**src/rtl/mc_control_unit.sv**
```systemverilog
// -----------------------------------------------------------------------------
// mc_control_unit
// Multi-cycle control FSM for the 16-bit CPU. It takes the latched instruction
// register and drives every datapath control strobe. It sequences
// IF/ID/EX/MEM/WB for each instruction, waits on memory, counts retired
// instructions, and flags WWD output and HLT.
//
// Ports
//   clk          clock; all state updates happen on the rising edge
//   reset_n      synchronous reset, active HIGH (1 = reset)
//   inst         instruction register: [15:12] opcode, [5:0] func
//   mem_ready    memory finished the current read/write this cycle
//   PCWriteCond  PC write if ALU zero     PCWrite    unconditional PC write
//   IorD         mem addr 0:PC 1:ALUOut    MemRead    memory read request
//   MemWrite     memory write request      MemtoReg   RF data from MDR
//   IRWrite      latch fetched instruction
//   PCSource     0 ALU, 1 ALUOut, 2 jump target, 3 RF read port 1
//   ALUOp/func   ALU operation / R-type function
//   ALUSrcB      0 RF2, 1 const 1, 2 sign-ext imm   ALUSrcA  0 PC, 1 RF1
//   RegWrite     RF write enable
//   RegDst       0 inst[9:8], 1 inst[7:6], 2 reg 2
//   num_inst     retired-instruction count (wraps)
//   wwd_valid    one-cycle pulse: datapath output_port valid
//   is_halted    HLT executed
// -----------------------------------------------------------------------------
module mc_control_unit #(
    parameter int         WORD_SIZE = 16,
    parameter logic [3:0] ADD_ALUOP = 4'd4
) (
    input  logic                 clk,
    input  logic                 reset_n,
    input  logic [WORD_SIZE-1:0] inst,
    input  logic                 mem_ready,
    output logic                 PCWriteCond,
    output logic                 PCWrite,
    output logic                 IorD,
    output logic                 MemRead,
    output logic                 MemWrite,
    output logic                 MemtoReg,
    output logic                 IRWrite,
    output logic [1:0]           PCSource,
    output logic [3:0]           ALUOp,
    output logic [5:0]           func,
    output logic [1:0]           ALUSrcB,
    output logic                 ALUSrcA,
    output logic                 RegWrite,
    output logic [1:0]           RegDst,
    output logic [WORD_SIZE-1:0] num_inst,
    output logic                 wwd_valid,
    output logic                 is_halted
);

    typedef enum logic [2:0] {
        S_IF   = 3'd0,
        S_ID   = 3'd1,
        S_EX   = 3'd2,
        S_MEM  = 3'd3,
        S_WB   = 3'd4,
        S_HALT = 3'd5
    } state_t;

    localparam logic [3:0] OP_LWD   = 4'd7;
    localparam logic [3:0] OP_SWD   = 4'd8;
    localparam logic [3:0] OP_JMP   = 4'd9;
    localparam logic [3:0] OP_RTYPE = 4'd15;
    localparam logic [5:0] FN_JPR   = 6'd25;
    localparam logic [5:0] FN_WWD   = 6'd28;
    localparam logic [5:0] FN_HLT   = 6'd29;
    localparam logic [5:0] FN_ALU_MAX = 6'd7;   // R-type ALU functions are 0..7

    state_t                 r_state;
    state_t                 w_next;
    logic [WORD_SIZE-1:0]   r_num_inst;
    logic                   r_is_halted;
    logic                   w_retire;

    logic [3:0] w_opcode;
    logic [5:0] w_func;
    logic       w_is_rtype, w_is_rtype_alu, w_is_branch, w_is_imm;
    logic       w_is_lwd, w_is_swd, w_is_jmp, w_is_jpr, w_is_wwd, w_is_hlt;
    logic       w_unused_inst;

    assign w_opcode       = inst[15:12];
    assign w_func         = inst[5:0];
    assign w_unused_inst  = ^inst[11:6];   // register fields belong to the datapath
    assign w_is_rtype     = (w_opcode == OP_RTYPE);
    assign w_is_rtype_alu = w_is_rtype && (w_func <= FN_ALU_MAX);
    assign w_is_branch    = (w_opcode <= 4'd3);
    assign w_is_imm       = (w_opcode >= 4'd4) && (w_opcode <= 4'd6);
    assign w_is_lwd       = (w_opcode == OP_LWD);
    assign w_is_swd       = (w_opcode == OP_SWD);
    assign w_is_jmp       = (w_opcode == OP_JMP);
    assign w_is_jpr       = w_is_rtype && (w_func == FN_JPR);
    assign w_is_wwd       = w_is_rtype && (w_func == FN_WWD);
    assign w_is_hlt       = w_is_rtype && (w_func == FN_HLT);

    // NOTE: every output and w_next gets a default before the case so no
    // path through this block can leave a signal unassigned and infer a latch.
    always_comb begin
        PCWriteCond = 1'b0;
        PCWrite     = 1'b0;
        IorD        = 1'b0;
        MemRead     = 1'b0;
        MemWrite    = 1'b0;
        MemtoReg    = 1'b0;
        IRWrite     = 1'b0;
        PCSource    = 2'd0;
        ALUOp       = 4'd0;
        func        = 6'd0;
        ALUSrcB     = 2'd0;
        ALUSrcA     = 1'b0;
        RegWrite    = 1'b0;
        RegDst      = 2'd0;
        wwd_valid   = 1'b0;
        w_retire    = 1'b0;
        w_next      = r_state;

        // Strobes are suppressed for the whole reset cycle so an abandoned
        // instruction cannot disturb the datapath.
        if (!reset_n) begin
            case (r_state)
                S_IF: begin
                    MemRead = 1'b1;
                    ALUSrcB = 2'd1;
                    ALUOp   = ADD_ALUOP;
                    IRWrite = mem_ready;
                    PCWrite = mem_ready;
                    if (mem_ready) w_next = S_ID;
                end
                S_ID: begin
                    // ALUOut <= PC+1+imm: branch target ready for EX.
                    ALUSrcB = 2'd2;
                    ALUOp   = ADD_ALUOP;
                    if (w_is_jmp) begin
                        PCWrite  = 1'b1;
                        PCSource = 2'd2;
                        w_next   = S_IF;
                    end else if (w_is_jpr) begin
                        PCWrite  = 1'b1;
                        PCSource = 2'd3;
                        w_next   = S_IF;
                    end else if (w_is_wwd) begin
                        ALUOp     = 4'd15;
                        func      = FN_WWD;
                        wwd_valid = 1'b1;
                        w_next    = S_IF;
                    end else if (w_is_hlt) begin
                        w_next = S_HALT;
                    end else if (w_is_rtype_alu || w_is_imm || w_is_lwd ||
                                 w_is_swd || w_is_branch) begin
                        w_next = S_EX;
                    end else begin
                        w_next = S_IF;   // unsupported: retired as a NOP
                    end
                    w_retire = (w_next != S_EX);
                end
                S_EX: begin
                    ALUSrcA = 1'b1;
                    if (w_is_rtype) begin
                        ALUOp  = 4'd15;
                        func   = w_func;
                        w_next = S_WB;
                    end else if (w_is_imm) begin
                        ALUSrcB = 2'd2;
                        ALUOp   = w_opcode;
                        w_next  = S_WB;
                    end else if (w_is_lwd || w_is_swd) begin
                        ALUSrcB = 2'd2;
                        ALUOp   = ADD_ALUOP;
                        w_next  = S_MEM;
                    end else begin
                        // Branch: ALU compares, zero=1 loads the target from ALUOut.
                        ALUOp       = w_opcode;
                        PCWriteCond = 1'b1;
                        PCSource    = 2'd1;
                        w_next      = S_IF;
                        w_retire    = 1'b1;
                    end
                end
                S_MEM: begin
                    IorD     = 1'b1;
                    MemRead  = w_is_lwd;
                    MemWrite = w_is_swd;
                    if (mem_ready) begin
                        w_next   = w_is_lwd ? S_WB : S_IF;
                        w_retire = !w_is_lwd;
                    end
                end
                S_WB: begin
                    RegWrite = 1'b1;
                    MemtoReg = w_is_lwd;
                    RegDst   = w_is_rtype ? 2'd1 : 2'd0;
                    w_next   = S_IF;
                    w_retire = 1'b1;
                end
                S_HALT: w_next = S_HALT;
                default: w_next = S_IF;
            endcase
        end
    end

    // NOTE: state registers use non-blocking assignments so every flop samples
    // the pre-edge values, independent of statement order.
    always_ff @(posedge clk) begin
        if (reset_n) begin
            r_state     <= S_IF;
            r_num_inst  <= '0;
            r_is_halted <= 1'b0;
        end else begin
            r_state <= w_next;
            if (w_retire) r_num_inst <= r_num_inst + 1'b1;
            if (w_next == S_HALT) r_is_halted <= 1'b1;
        end
    end

    assign num_inst  = r_num_inst;
    assign is_halted = r_is_halted;

endmodule

```
**config.mk**
```make
export PLATFORM = asap7
export DESIGN_NAME = mc_control_unit
export DESIGN_NICKNAME = d
export VERILOG_FILES = /design/src/rtl/mc_control_unit.sv
export SDC_FILE = /design/constraint.sdc
export NUM_CORES = 1
export LEC_CHECK = 0
export BUFFER_PORTS_ARGS = -buffer_cell BUFx2_ASAP7_75t_R
export CORE_MARGIN = 1.2
export CORE_UTILIZATION = 45
export CORNER = TC
export DETAILED_ROUTE_END_ITERATION = 16
export PLACE_DENSITY_LB_ADDON = 0.3
export SLEW_MARGIN = 20
export SYNTH_ARGS = -nofsm -noshare
export SYNTH_HDL_FRONTEND = slang
export SYNTH_SLANG_ARGS = --single-unit
```
**constraint.sdc**
```tcl
# times in ps, capacitances in fF
create_clock -name clk -period 485 [get_ports clk]
set_input_delay 72.75 -clock clk [delete_from_list [all_inputs] [get_ports clk]]
set_output_delay 72.75 -clock clk [all_outputs]
set_load 0.5 [all_outputs]
```
==> out/summary.txt <==
DR WL M3: 210 um
Wire length per cell: 1.549 um
Register Area: 5.832 um2
Largest net degree at the start of global routing: 23
Layout cell share with drive strength beyond 1: 0.3729
Required time of the critical path: 412 ps
Fillers: 268
Num CTS Buffers: 3
Crit-path leading delay family: simple AND/OR/NAND/NOR gates
Drt drc: 0
DR pass1 iterations: 2
Worst setup path start: reset_n
Flop-to-flop setup slack: 116 ps
# hold bufs at CTS: 0
Bufs on Longest Clock Path: 2
N_diodes: 0
Gp weighted congestion: 0.4900
M4 Wirelength: 31 um
Maximum VDD drop: 1.112 mV
CP Data Arrival Time: 311 ps
Boundary pin count: 62
Final Hold Viols: 0
Clk_skew: 4.917 ps
Cell breakdown of the critical path: BUFx2, INVx1, AND3x1, AND2x2, AND4x1, OR2x2, BUFx2
Buf/Inv on CP: 3
Core Rows: 24
Global-route wire length before repair: 733 um
Clock Sinks: 20
Nets: 256
All-Layer GR Usage: 0.06517
CTS resizes: 0
CP max FO: 8
Period minus WS final: 383.5 ps
Setup Crit Path Kind: input pin to output port
Pwr dens: 3493 nW/um2
Worst skew pair latency: 48 ps
CTS root buf: BUFx2
Die Height: 9.130 um
Commonest non-fill, non-tap cell in the layout: BUFx2
Syn avg cell area: 0.1096 um2
Startpoint Class: input pin
RR Endpoint: num_inst[14]
Synth Instances: 186
CP Depth: 7
Outcome: finished clean
Final period util: 0.7906
Peak Freq: 2.608 GHz
CORE AREA: 43.04 um2
CTS tree: done
H-tree depth: 1
Post-synth top flop: DFFHQNx1
Max-cap violations: 0
Starting Density: 0.4736
DRT M2 WL: 166 um
FFs w/ async S/R, synth: 0
I/O Buffers: 54
Routed Wire Length: 440 um
Post-synthesis sequential area ratio: 0.2861
Reg-to-reg startpoint: num_inst[2]
Multi-input logic area: 12.22 um2
Hold WC Path Type: input pin to flip-flop
Area Overhead vs Synth: 24.75%
Post-Syn Area: 20.38 um2
Slew @ Worst Pin: 82.16 ps
Die width: 9.130 um
Die ar.: 83.36 um2
Yosys cell types: 27
Crit path capture type: output port
DRT iter0 DRCs: 37
Post-route setup TNS: 0 ps
Synthesis Warnings: 1
Crit-path slowest cell: AND4x1
Vias per std cell: 6.525
Total gr overflow: 0
Final setup viols: 0
LEAKAGE: 24.40 nW
Slew HR: 0.7433
Worst Hold Depth: 2
Most frequent cells in the layout: BUFx2, INVx1, DFFHQNx1
Total vias in the final route: 1853
Mapped Nets: 205
RSZ-0062 raised after global routing: no
# Post-CTS Setup Buffers: 0
FF-to-FF path depth: 6
Clk slew on worst S/H paths: 36 ps
CP endpoint: ALUOp[0]
Vias in the first global route: 1631
Routed Antenna Nets: 0
Most frequent cell on the critical path: BUFx2
Final core occ: 0.5908
Worst path max stage delay: 51 ps
Pins Over Slew Limit: 0
Post-DP HPWL: 355.6 um
Flops & latches, synth: 20
[cell usage after synthesis (5+ instances only)]
cell type | instances | share of area
INVx1 | 35 | 0.075
DFFHQNx1 | 20 | 0.29
AND3x1 | 19 | 0.082
AO21x1 | 14 | 0.060
OR3x1 | 12 | 0.052
OAI21x1 | 10 | 0.057
AND2x2 | 9 | 0.039
AND4x1 | 8 | 0.040
BUFx2 | 8 | 0.029
OR2x2 | 7 | 0.030
OR4x1 | 7 | 0.035
NOR2x1 | 5 | 0.021
OA211x2 | 5 | 0.029
[per-layer routing]
layer | vias up | track usage | part of all wire
M5 | 0 | 0.02770 | 0.070
M2 | 955 | 0.1397 | 0.38
M3 | 107 | 0.1265 | 0.48
M6 | 0 | 0 | 0
M1 | 741 | - | -
M4 | 50 | 0.02236 | 0.070
M7 | - | 0 | 0
[registers in the layout, summed over array words and instances (netlist names)]
register and cells:
num_inst 16, r_state 3, is_halted 1
[cells by family (layout without fill, tap and decap cells)]
| family | count (synthesis) | count (layout) | synth area share |
|---|---|---|---|
| and+or+nand+nor | 74 | 74 | 0.3326 |
| AOI/OAI and AO/OA | 44 | 44 | 0.2511 |
| buffers and inverters | 45 | 95 | 0.1123 |
| DFF | 20 | 20 | 0.2861 |
| other | 1 | 1 | 0.002146 |
| xor gates and xnor gates | 2 | 2 | 0.01574 |
[stage by stage]
step           setup slack (ps)  power [mW]  hold slack (ps)  instances  cell area [um2]
2_1_floorplan             137.1     0.06244            59.42        186            20.38
3_3_place_gp              86.03     0.06753            61.65        280            25.14
3_5_place_dp              83.01     0.06759            63.74        280            25.14
4_1_cts                   102.0     0.08936            42.75        284            25.43
5_1_grt                   92.61     0.09146            42.34        284            25.43
6_report                  101.5     0.08881            42.93        284            25.43
[power by group]
| part | internal [mW] | switching (mW) |
|---|---|---|
| combinational | 0.00708 | 0.00863 |
| sequential | 0.0490 | 0.000658 |
| clock | 0.00729 | 0.0161 |
| total | 0.0634 | 0.0254 |
[how the worst min path moves through the flow]
stage	startpoint	end	slack (ps)
2_1_floorplan	is_halted	is_halted	59
3_3_place_gp	is_halted	is_halted	62
3_5_place_dp	is_halted	is_halted	64
4_1_cts	reset_n	r_state[0]	43
5_1_grt	reset_n	num_inst[14]	42
6_report	reset_n	num_inst[15]	43
[cell type report]
class | instances | share of cell area
tie cells | 1 | 0.001720
clock buffers | 3 | 0.008601
well taps | 48 | 0.05505
repair buffers | 56 | 0.1617
inverters | 35 | 0.06021
clock inverters | 1 | 0.002867
flip-flops and latches | 20 | 0.2294
multi-input cells | 120 | 0.4805
Note: power is estimated with default switching activity, not from simulation.
